===== src/rtl/unidade_controle_pkg.sv =====
// Shared constants and types for the processor control unit: opcodes,
// the T0..T3 step encoding and the instruction field positions within DIN/IR.
package uc_pkg;

   localparam int DATA_W   = 16;
   localparam int NUM_REGS = 8;
   localparam int IR_W     = 9;

   localparam int III_HI = 8;
   localparam int III_LO = 6;
   localparam int XXX_HI = 5;
   localparam int XXX_LO = 3;
   localparam int YYY_HI = 2;
   localparam int YYY_LO = 0;

   localparam logic [2:0] OP_MV  = 3'b000;
   localparam logic [2:0] OP_MVI = 3'b001;
   localparam logic [2:0] OP_ADD = 3'b010;
   localparam logic [2:0] OP_SUB = 3'b011;

   typedef enum logic [1:0] {
      T0 = 2'd0,
      T1 = 2'd1,
      T2 = 2'd2,
      T3 = 2'd3
   } step_t;

endpackage


===== src/rtl/unidade_controle_if.sv =====
// Control bus between the control unit (master) and the register-file/ALU
// datapath (slave). Illegal exists only when UC_ILLEGAL_EN is defined.
interface unidade_controle_if;
   import uc_pkg::*;

   logic [DATA_W-1:0]   DIN;
   logic                Run;
   logic                IRin;
   logic [NUM_REGS-1:0] Rin;
   logic [NUM_REGS-1:0] Rout;
   logic                Ain;
   logic                Gin;
   logic                DINout;
   logic                Gout;
   logic                AddSub;
   logic                Done;
`ifdef UC_ILLEGAL_EN
   logic                Illegal;
`endif

   modport master (
      input  DIN, Run,
      output IRin, Rin, Rout, Ain, Gin, DINout, Gout, AddSub, Done
`ifdef UC_ILLEGAL_EN
      , output Illegal
`endif
   );

   modport slave (
      output DIN, Run,
      input  IRin, Rin, Rout, Ain, Gin, DINout, Gout, AddSub, Done
`ifdef UC_ILLEGAL_EN
      , input Illegal
`endif
   );

endinterface


===== src/rtl/unidade_controle_dec3to8.sv =====
// 3-to-8 one-hot decoder with enable; all-zero output when disabled.
module dec3to8 (
   input  logic       en,
   input  logic [2:0] sel,
   output logic [7:0] y
);

   assign y = en ? (8'b0000_0001 << sel) : 8'b0000_0000;

endmodule


===== src/rtl/unidade_controle.sv =====
// Control unit: fetches a 9-bit instruction into IR and sequences T0..T3.
// Build option: define UC_ILLEGAL_EN to add the Illegal flag for opcodes 100-111.
module unidade_controle
   import uc_pkg::*;
(
   input  logic                      Clock,
   input  logic                      Resetn,
   unidade_controle_if.master        bus
);

   step_t          step;
   logic [IR_W-1:0] ir;
   logic [2:0]     op, rx, ry;
   logic           is_alu;

   assign op     = ir[III_HI:III_LO];
   assign rx     = ir[XXX_HI:XXX_LO];
   assign ry     = ir[YYY_HI:YYY_LO];
   assign is_alu = (op == OP_ADD) || (op == OP_SUB);

   // Only the instruction field bits of DIN are ever fetched.
   logic unused_din;
   assign unused_din = ^bus.DIN[DATA_W-1:IR_W];

   // NOTE: state uses non-blocking assignments so every flop samples the
   // pre-edge values; the IR is cleared on reset so a post-reset decode is defined.
   always_ff @(posedge Clock or negedge Resetn) begin
      if (!Resetn) begin
         step <= T0;
         ir   <= '0;
      end else begin
         case (step)
            T0: if (bus.Run) begin
               ir   <= bus.DIN[IR_W-1:0];
               step <= T1;
            end
            T1: step <= is_alu ? T2 : T0;
            T2: step <= T3;
            T3: step <= T0;
         endcase
      end
   end

   logic       irin, ain, gin, dinout, gout, addsub, done, illegal_op;
   logic       rin_en, rout_en;
   logic [2:0] rout_sel;
   logic [NUM_REGS-1:0] rin, rout;

   // NOTE: every signal gets a default before the case so no path can infer a latch.
   always_comb begin
      irin       = 1'b0;
      ain        = 1'b0;
      gin        = 1'b0;
      dinout     = 1'b0;
      gout       = 1'b0;
      addsub     = 1'b0;
      done       = 1'b0;
      illegal_op = 1'b0;
      rin_en     = 1'b0;
      rout_en    = 1'b0;
      rout_sel   = rx;
      case (step)
         T0: irin = bus.Run;
         T1: begin
            case (op)
               OP_MV: begin
                  rout_en  = 1'b1;
                  rout_sel = ry;
                  rin_en   = 1'b1;
                  done     = 1'b1;
               end
               OP_MVI: begin
                  dinout = 1'b1;
                  rin_en = 1'b1;
                  done   = 1'b1;
               end
               OP_ADD, OP_SUB: begin
                  rout_en = 1'b1;
                  ain     = 1'b1;
               end
               default: begin
                  done       = 1'b1;
                  illegal_op = 1'b1;
               end
            endcase
         end
         T2: if (is_alu) begin
            rout_en  = 1'b1;
            rout_sel = ry;
            gin      = 1'b1;
            addsub   = (op == OP_SUB);
         end
         T3: begin
            gout   = 1'b1;
            rin_en = 1'b1;
            done   = 1'b1;
         end
      endcase
   end

   dec3to8 u_dec_rin  (.en(rin_en),  .sel(rx),       .y(rin));
   dec3to8 u_dec_rout (.en(rout_en), .sel(rout_sel), .y(rout));

   assign bus.IRin   = irin;
   assign bus.Rin    = rin;
   assign bus.Rout   = rout;
   assign bus.Ain    = ain;
   assign bus.Gin    = gin;
   assign bus.DINout = dinout;
   assign bus.Gout   = gout;
   assign bus.AddSub = addsub;
   assign bus.Done   = done;

`ifdef UC_ILLEGAL_EN
   assign bus.Illegal = illegal_op;
`else
   logic unused_illegal;
   assign unused_illegal = illegal_op;
`endif

endmodule


===== src/flat_wrapper.sv =====
// flat-port wrapper written by rule: the top's interface ports become plain ports
module unidade_controle_flat import uc_pkg::*;
  (Clock, Resetn, bus_DIN, bus_Run, bus_IRin, bus_Rin, bus_Rout, bus_Ain, bus_Gin, bus_DINout, bus_Gout, bus_AddSub, bus_Done);
  unidade_controle_if bus_i ();
  input  logic Clock;
  input  logic Resetn;
  input wire logic [$bits(bus_i.DIN)-1:0] bus_DIN;
  input wire logic [$bits(bus_i.Run)-1:0] bus_Run;
  output wire logic [$bits(bus_i.IRin)-1:0] bus_IRin;
  output wire logic [$bits(bus_i.Rin)-1:0] bus_Rin;
  output wire logic [$bits(bus_i.Rout)-1:0] bus_Rout;
  output wire logic [$bits(bus_i.Ain)-1:0] bus_Ain;
  output wire logic [$bits(bus_i.Gin)-1:0] bus_Gin;
  output wire logic [$bits(bus_i.DINout)-1:0] bus_DINout;
  output wire logic [$bits(bus_i.Gout)-1:0] bus_Gout;
  output wire logic [$bits(bus_i.AddSub)-1:0] bus_AddSub;
  output wire logic [$bits(bus_i.Done)-1:0] bus_Done;
  assign bus_i.DIN = bus_DIN;
  assign bus_i.Run = bus_Run;
  assign bus_IRin = bus_i.IRin;
  assign bus_Rin = bus_i.Rin;
  assign bus_Rout = bus_i.Rout;
  assign bus_Ain = bus_i.Ain;
  assign bus_Gin = bus_i.Gin;
  assign bus_DINout = bus_i.DINout;
  assign bus_Gout = bus_i.Gout;
  assign bus_AddSub = bus_i.AddSub;
  assign bus_Done = bus_i.Done;
  unidade_controle u_core (.Clock(Clock), .Resetn(Resetn), .bus(bus_i));
endmodule

===== config.mk =====
export PLATFORM = ihp-sg13g2
export DESIGN_NAME = unidade_controle_flat
export DESIGN_NICKNAME = d
export VERILOG_FILES = /design/src/rtl/unidade_controle_pkg.sv /design/src/rtl/unidade_controle_if.sv /design/src/rtl/unidade_controle_dec3to8.sv /design/src/rtl/unidade_controle.sv /design/src/flat_wrapper.sv
export SDC_FILE = /design/constraint.sdc
export NUM_CORES = 1
export LEC_CHECK = 0
export BUFFER_PORTS_ARGS = -buffer_cell sg13g2_buf_2
export CORE_AREA = 20 20 83 86
export DETAILED_ROUTE_END_ITERATION = 16
export DIE_AREA = 0 0 103 106
export HOLD_SLACK_MARGIN = 0.02
export PLACE_DENSITY = 0.75
export SLEW_MARGIN = 20
export SYNTH_ARGS = -nofsm -noshare
export SYNTH_HDL_FRONTEND = slang
export SYNTH_SLANG_ARGS = --single-unit

===== constraint.sdc =====
create_clock -name Clock -period 1.2 [get_ports Clock]
set_clock_uncertainty 0.15 [all_clocks]
set_input_delay 0.24 -clock Clock [delete_from_list [all_inputs] [get_ports Clock]]
set_output_delay 0.24 -clock Clock [all_outputs]
set_load 0.01 [all_outputs]

# == Word-level counts from Yosys, hierarchy flattened ==
# Index checks and enable logic that the tools add are counted.
# word_totals
wordCells,42
input_bits,19
reg_bits,11
output_inout_bits,23
# op_classes
muxes,24
n_eq_ne,7
reduce_logical,7
n_shift,2
# ops
cell,n
8-bit two-way mux,2
1-bit by 3-bit left shift with 8-bit output (first input constant),2
1-bit two-way mux,13
2-bit case mux with 4 select lines,1
3-bit by 2-bit equality test with 1-bit output (second input constant),2
3-bit two-way mux,2
1-bit case mux with 2 select lines,3
3-bit case mux with 2 select lines,1
2-bit equality test (second input constant),2
2-bit two-way mux,2
2-bit OR reduction,2
3-bit by 1-bit equality test with 1-bit output (second input constant),1
3-bit logical NOT,1
3-bit OR reduction,1
2-bit by 1-bit equality test with 1-bit output (second input constant),1
2-bit logical NOT,1
2-bit != test (second input constant),1
2-bit AND reduction,1
1-bit logical OR,1

# == Depth between registers and ports, before layout ==
# Gate-level depths: netlist of the first run.
# logic_depth
ltp_word,6
mapped_depth,6
depth_no_buf,4

# == Modules after synthesis ==
# From an unflattened synthesis of the first run, not the netlist that was laid out.
# unflattened
cells_unflattened,74
area_unflattened_um2,1208.4
# by_module_without_submodules
module,area_each_um2,cells_per_inst,n_inst
unidade_controle,968.9,48,1
dec3to8,119.8,13,2

# == Worst setup path after synthesis of the first run ==
# No wires, ideal clock.
# synth_path
kind,register to output
start,reg u_core.step[1]
end,out bus_Rout[1]
n_path_buf,2
setup_slack_ps,-41
arrival_time_ps,851
path_stages_with_launch,7
cell_sequence,dfrbpq_1 -> buf_16 -> nand2b_2 -> o21ai_1 -> buf_2 -> nand4_1 -> a21oi_1
# synth_between
elab_chain_cells,4
word_cells_on_any_way,6
classes_between,eq/ne (2); shift (1); mux (3)
# synth_lines
item,line_no,text
from (decl),unidade_controle.sv:11,step_t step;
from (signal assigned),unidade_controle.sv:37,T1: step <= is_alu ? T2 : T0;
2-bit equality test / 2-bit by 1-bit equality test with 1-bit output (equally long branches),unidade_controle.sv:62,case (step)
3-bit case mux with 2 select lines,unidade_controle.sv:62,
1-bit by 3-bit left shift with 8-bit output,unidade_controle_dec3to8.sv:8,assign y = en ? (8'b0000_0001 << sel) : 8'b0000_0000;
8-bit two-way mux *,unidade_controle_dec3to8.sv:8,
to (decl),flat_wrapper.sv:11,output wire logic [$bits(bus_i.Rout)-1:0] bus_Rout;
# Mark *: on every way between the ends. The rest lies on a longest branch, timed or not.

# == Final worst setup path of the first run ==
# layout_path
start,reg u_core.step[1]
end,out bus_Rout[0]
# The elaborated chain is that of the path after synthesis.

==> results of run 1 <==
-- worst max-delay path, stage by stage (launching register included) --
cell and delay, ns:
dfrbpq_2 0.22, buf_2 0.08, buf_8 0.07, buf_16 0.06, nand2b_1 0.09, o21ai_1 0.06
a22oi_1 0.15, a21oi_1 0.11, buf_2 0.11
-- final cells by class --
type,instances,area [sq um]
sequential,11,546
fill,191,1410
clock buffer,3,27.2
timing repair buffer,75,827
clock inverter,1,5.44
inverter,10,59.9
multi-input combinational,86,896
-- through the flow --
step	area (sq um)	setup slack, ns	hold slack [ns]	cells	power [mW]
6_report	2360	-0.318	0.0677	186	2.33
5_1_grt	2360	-0.396	0.0559	186	2.47
3_5_place_dp	2000	-0.0905	0.191	167	1.85
4_1_cts	2150	-0.278	0.0691	178	2.09
3_3_place_gp	2000	-0.0413	0.183	167	1.80
2_1_floorplan	1550	0.00179	0.163	113	1.50
-- worst max path at each step --
stage,endpoint,slack (ns),depth (start not counted)
final,bus_Rout[0],-0.32,8
after global routing,bus_Rout[3],-0.40,8
after CTS,bus_Rout[5],-0.28,6
after detailed placement,bus_Rout[4],-0.09,6
after global placement,bus_Rout[4],-0.04,6
after floorplan,bus_Rout[4],0.002,6
-- placed cells by master, fill, tap and decap left out --
master / n
nor2_2: 2
o21ai_1: 11
and2_1: 5
inv_1: 10
buf_1: 23
nor3_2: 1
nor3_1: 2
nor4_1: 2
nand4_1: 8
a22oi_1: 2
buf_16: 2
nor4_2: 1
nand2_2: 4
buf_8: 8
mux2_1: 4
nor2_1: 11
nand3_1: 5
nand2b_2: 1
nor2b_1: 2
a21oi_1: 4
buf_2: 45
a21o_2: 1
or2_1: 2
nand2b_1: 3
nand3b_1: 2
inv_4: 1
nor2b_2: 3
dfrbpq_2: 4
dfrbpq_1: 7
nand2_1: 5
a21oi_2: 5
-- metal layers --
metal	GRT usage	wire length [microns]	up-vias
Metal1	-	-	549
Metal2	0.154	2350	495
Metal3	0.0701	1710	45
Metal4	0	277	0
Metal5	0	0	-
-- sequential cells by signal (all words and copies together) (netlist names) --
| name | count |
|---|---|
| u_core.ir | 9 |
| u_core.step | 2 |
-- timing repair --
action,CTS,global route
gates resized for setup,12,21
gates cloned,0,0
endpoints found under the setup margin,22,31
setup buffers,7,10
pin swaps,11,13
-- logic make-up after synthesis --
| group | share of synthesized area |
|---|---|
| buf+inv | 0.107 |
| compound gates | 0.141 |
| mux | 0.0476 |
| simple gates | 0.351 |
| flops | 0.353 |
-- power by group --
group / total [mW] / switching (mW) / internal [mW]
Sequential: 0.850 / 0.117 / 0.733
Combinational: 1.35 / 0.653 / 0.694
Clock: 0.131 / 0.0784 / 0.0525
==> summary.txt, run 1 <==
Status = complete, but fails checks
Failing checks = negative setup slack
Drt first-iter violations = 101
Arrival @ worst endpoint = 1.13 ns
Post-synth top area cell = dfrbpq_1
Hold path depth = 3
Clk Latency, worst-skew pair = 0.17 ns
Row count = 16
Total track usage = 0.0528
R2r setup slk = -0.05 ns
Yosys warnings = 1
Final Util = 0.626
Max_slew headroom = 0.913
Top-count cell post-synth = nor2_1
Sink Count = 11
Top-Level Pins = 42
Root Buffer = buf_2
Htree depth = 1
TritonCTS Buffers = 3
Worst Path Required = 0.81 ns
Vias in the first global route = 1006
Post-synthesis cell type count = 25
FF-to-FF path depth = 8
Routed Antenna Nets = 0
Post-CTS Hold Buffers = 0
Share of cells above drive strength 1 = 0.419
Finish-stage setup viols = 27
Die area = 10900 sq um
RSZ-0062 raised after global routing = true
Fin. Hold Viols = 0
Syn_area_per_cell = 13.5 sq um
Max-cap viol count = 0
Initial antenna violation count = 0
DRC Markers = 0
Final period utilization = 1.27
Drt wl/cell = 23.3 microns
Min setup slack post-route = -0.318 ns
Post-DP HPWL = 3260 microns
Mapped Cells = 113
Hold path start = bus_DIN[6]
FF-to-FF Start = u_core.step[1]$_DFFE_PN0P_
GRT overflow = 0
Pwr/cell area = 986 nW/um^2
Global-route wire length before repair = 6340 microns
Dominant cells by area after synthesis = dfrbpq_1, o21ai_1, nor2_1, nand4_1, a21oi_1
Peak supply drop = 10000 uV
Cell leakage power = 110 nW
Flops & latches, synth = 11
Max Transition Viols Final = 0
Post-Syn Area = 1530 sq um
Die width = 103 microns
Worst setup SP type = register
Yosys top cell area share = 0.353
IO buf count = 34
DRT Wirelength = 4340 microns
Core Area = 3770 sq um
Starting density of the core = 0.404
Worst Setup End Kind = primary output
Worst Hold Class = primary input to register
Clock tree buffer depth = 2
Ys flop type = dfrbpq_1
Crit Path Class = register to primary output
First-pass iteration count of the detailed router = 4
Number of diodes = 0
Seq/Total Area, Yosys = 0.353
Crit-path max FO = 4
Critical Path Start = u_core.step[1]$_DFFE_PN0P_
Chip Height = 106 microns
Nets = 206
Worst r2r dst = u_core.ir[2]$_DFFE_PN0P_
CTS tree = done
Layout area overhead = 54.8%
RD Place Congestion = 0.528
Via count = 1089
Setup tns final = -4.73 ns
Minimum clock period after layout = 1.52 ns
Post-Syn Nets = 132
DR vias/cell = 5.85
Fmax = 659 MHz
TAP cells = 0
Pins over their fanout limit = 0
Worst Hold Path EP = u_core.ir[6]$_DFFE_PN0P_
Largest net degree at the start of global routing = 9
Most frequent cells after synthesis = nor2_1, dfrbpq_1, o21ai_1
Worst Max-Slew Pin Slew = 0.217 ns
CTS clk-pin slew, worst paths = 0.07 ns
No activity file was read; power rests on OpenSTA's default activity.
==> run 2, diff against run 1 <==
- PLACE_DENSITY: 0.75 -> 0.73
- clock period: 1.2 -> 1.7 ns (I/O delays scaled with it)
==> run 2 against run 1 <==
The flow now finishes without violations. Highest routed layer unchanged. Global-route usage shrank 0.73 points. Die area is the same. Utilization shrank 10 points. Sequential power shrank 28%. Largest cell class unchanged. Largest power group unchanged. Cell area shrank 17%. Register-to-register slack gained 0.55 ns. Clock-buffer cell count is the same. First-iteration DRC count grew 6.9%.
==> summary.txt, run 2 (same netlist as run 1, synthesis figures left out) <==
Combinational Power Share = 0.485
Largest net degree at the start of global routing = 9
Vias in the first global route = 900
TritonCTS Buffers = 3
Number of flip-flops in the largest register = 9
Setup tns final = 0 ns
Finish-stage setup viols = 0
Layout area overhead = 28.9%
Arrival @ worst endpoint = 1.17 ns
DRT Wirelength = 3930 microns
Placed cell count = 149
Commonest non-fill, non-tap cell in the layout = buf_2
Crit-path max FO = 5
Largest Register = u_core.ir
CTS clk-pin slew, worst paths = 0.07 ns
Post-Layout Cell Count = 168
Share of cells above drive strength 1 = 0.286
Pins over their fanout limit = 0
Row count = 16
Fmax = 603 MHz
Initial antenna violation count = 0
Routed Antenna Nets = 0
Core Area = 3770 sq um
Sw frac = 0.377
Chip Height = 106 microns
Worst Setup End Kind = primary output
Cell leakage power = 119 nW
Crit Path Class = register to primary output
Most frequent cells in the layout = buf_2, buf_1, nor2_1, o21ai_1, inv_1
Sw Pwr = 519 uW
Final period utilization = 0.976
Die width = 103 microns
Sequential cell area = 544 sq um
DRC Markers = 0
Worst Path Required = 1.21 ns
Post-CTS Hold Buffers = 0
Clock tree buffer depth = 2
Drt first-iter violations = 108
Area occupied by multi-input gates = 827 sq um
CTS tree = done
Max_slew headroom = 0.907
Worst setup path end = bus_Rout[1]
R2r setup slk = 0.50 ns
Minimum clock period after layout = 1.66 ns
RSZ-0062 raised after global routing = true
Largest regs = u_core.ir (9), u_core.step (2)
Worst r2r dst = u_core.ir[3]$_DFFE_PN0P_
Total power = 1.38 mW
Die area = 10900 sq um
FF-to-FF Start = u_core.step[0]$_DFFE_PN0P_
Nets = 188
Final Util = 0.521
Hold_ws = 0.168 ns
Peak supply drop = 6740 uV
Max-cap viol count = 0
Global-route wire length before repair = 5470 microns
Clk Latency, worst-skew pair = 0.17 ns
Design area = 1970 sq um
TAP cells = 0
IO buf count = 34
Top-Level Pins = 42
FF-to-FF path depth = 5
GRT overflow = 0
Min setup slack post-route = 0.0404 ns
Root Buffer = buf_2
Placed inst area = 1790 sq um
Drt wl/cell = 23.4 microns
DR vias/cell = 5.98
Starting density of the core = 0.404
Worst Hold Class = primary input to register
Pwr/cell area = 701 nW/um^2
Status = finished, final reports clean
Post-DP HPWL = 2970 microns
First-pass iteration count of the detailed router = 4
Max Transition Viols Final = 0
Htree depth = 1
Dpl ws = 0.147 ns
Via count = 1004
FILL cells = 250
Critical Path Start = u_core.step[1]$_DFFE_PN0P_
Worst Max-Slew Pin Slew = 0.233 ns
Number of diodes = 0
Total track usage = 0.0455
Internal power = 859 uW
Sequential share of power = 0.444
RD Place Congestion = 0.533
Sink Count = 11
Worst setup SP type = register
Fin. Hold Viols = 0
Clock power frac = 0.070
[run 2: layer usage]
layer,routed length [microns],vias up,GRT usage
Metal3,1640,47,0.0701
Metal4,251,0,0.00184
Metal2,2040,448,0.117
Metal5,0,-,0
Metal1,-,509,-
[run 2: area by class of cell]
type / count / area share
Clock buffer: 3 / 0.0138
Clock inverter: 1 / 0.00277
Sequential cell: 11 / 0.277
Inverter: 10 / 0.0304
Multi-Input combinational cell: 86 / 0.421
Timing Repair Buffer: 57 / 0.256
[run 2: worst min-delay path by stage]
| stage | slack (ns) | startpoint | depth (start not counted) | endpoint |
|---|---|---|---|---|
| after global routing | 0.15 | bus_DIN[8] | 3 | u_core.ir[8]$_DFFE_PN0P_ |
| after CTS | 0.15 | u_core.step[0]$_DFFE_PN0P_ | 1 | u_core.step[0]$_DFFE_PN0P_ |
| after floorplan | 0.16 | u_core.ir[6]$_DFFE_PN0P_ | 2 | u_core.ir[6]$_DFFE_PN0P_ |
| final | 0.17 | bus_DIN[8] | 3 | u_core.ir[8]$_DFFE_PN0P_ |
| after detailed placement | 0.16 | u_core.step[0]$_DFFE_PN0P_ | 1 | u_core.step[0]$_DFFE_PN0P_ |
| after global placement | 0.16 | u_core.step[0]$_DFFE_PN0P_ | 1 | u_core.step[0]$_DFFE_PN0P_ |
[run 2: timing repair]
action                     CTS  global route
gates cloned                 0             0
gates resized for setup      1             6
pin swaps                    1             7
setup buffers                2            13
setup endpoints to repair    6             8
[run 2: power groups by stage]
stage / Sequential [mW] / Clock [mW] / Combinational (mW)
final: 0.612 / 0.0969 / 0.669
after global routing: 0.626 / 0.113 / 0.735
after CTS: 0.606 / 0.0993 / 0.584
after detailed placement: 0.611 / 0 / 0.570
after global placement: 0.609 / 0 / 0.550
after floorplan: 0.578 / 0 / 0.467
[run 2: worst max-delay path, stage by stage, from the launching register on]
cell and delay (ns):
dfrbpq_2 0.22, nand2b_2 0.14, buf_1 0.10, buf_1 0.08
nor2_1 0.08, a22oi_1 0.16, a21oi_1 0.12, buf_2 0.11
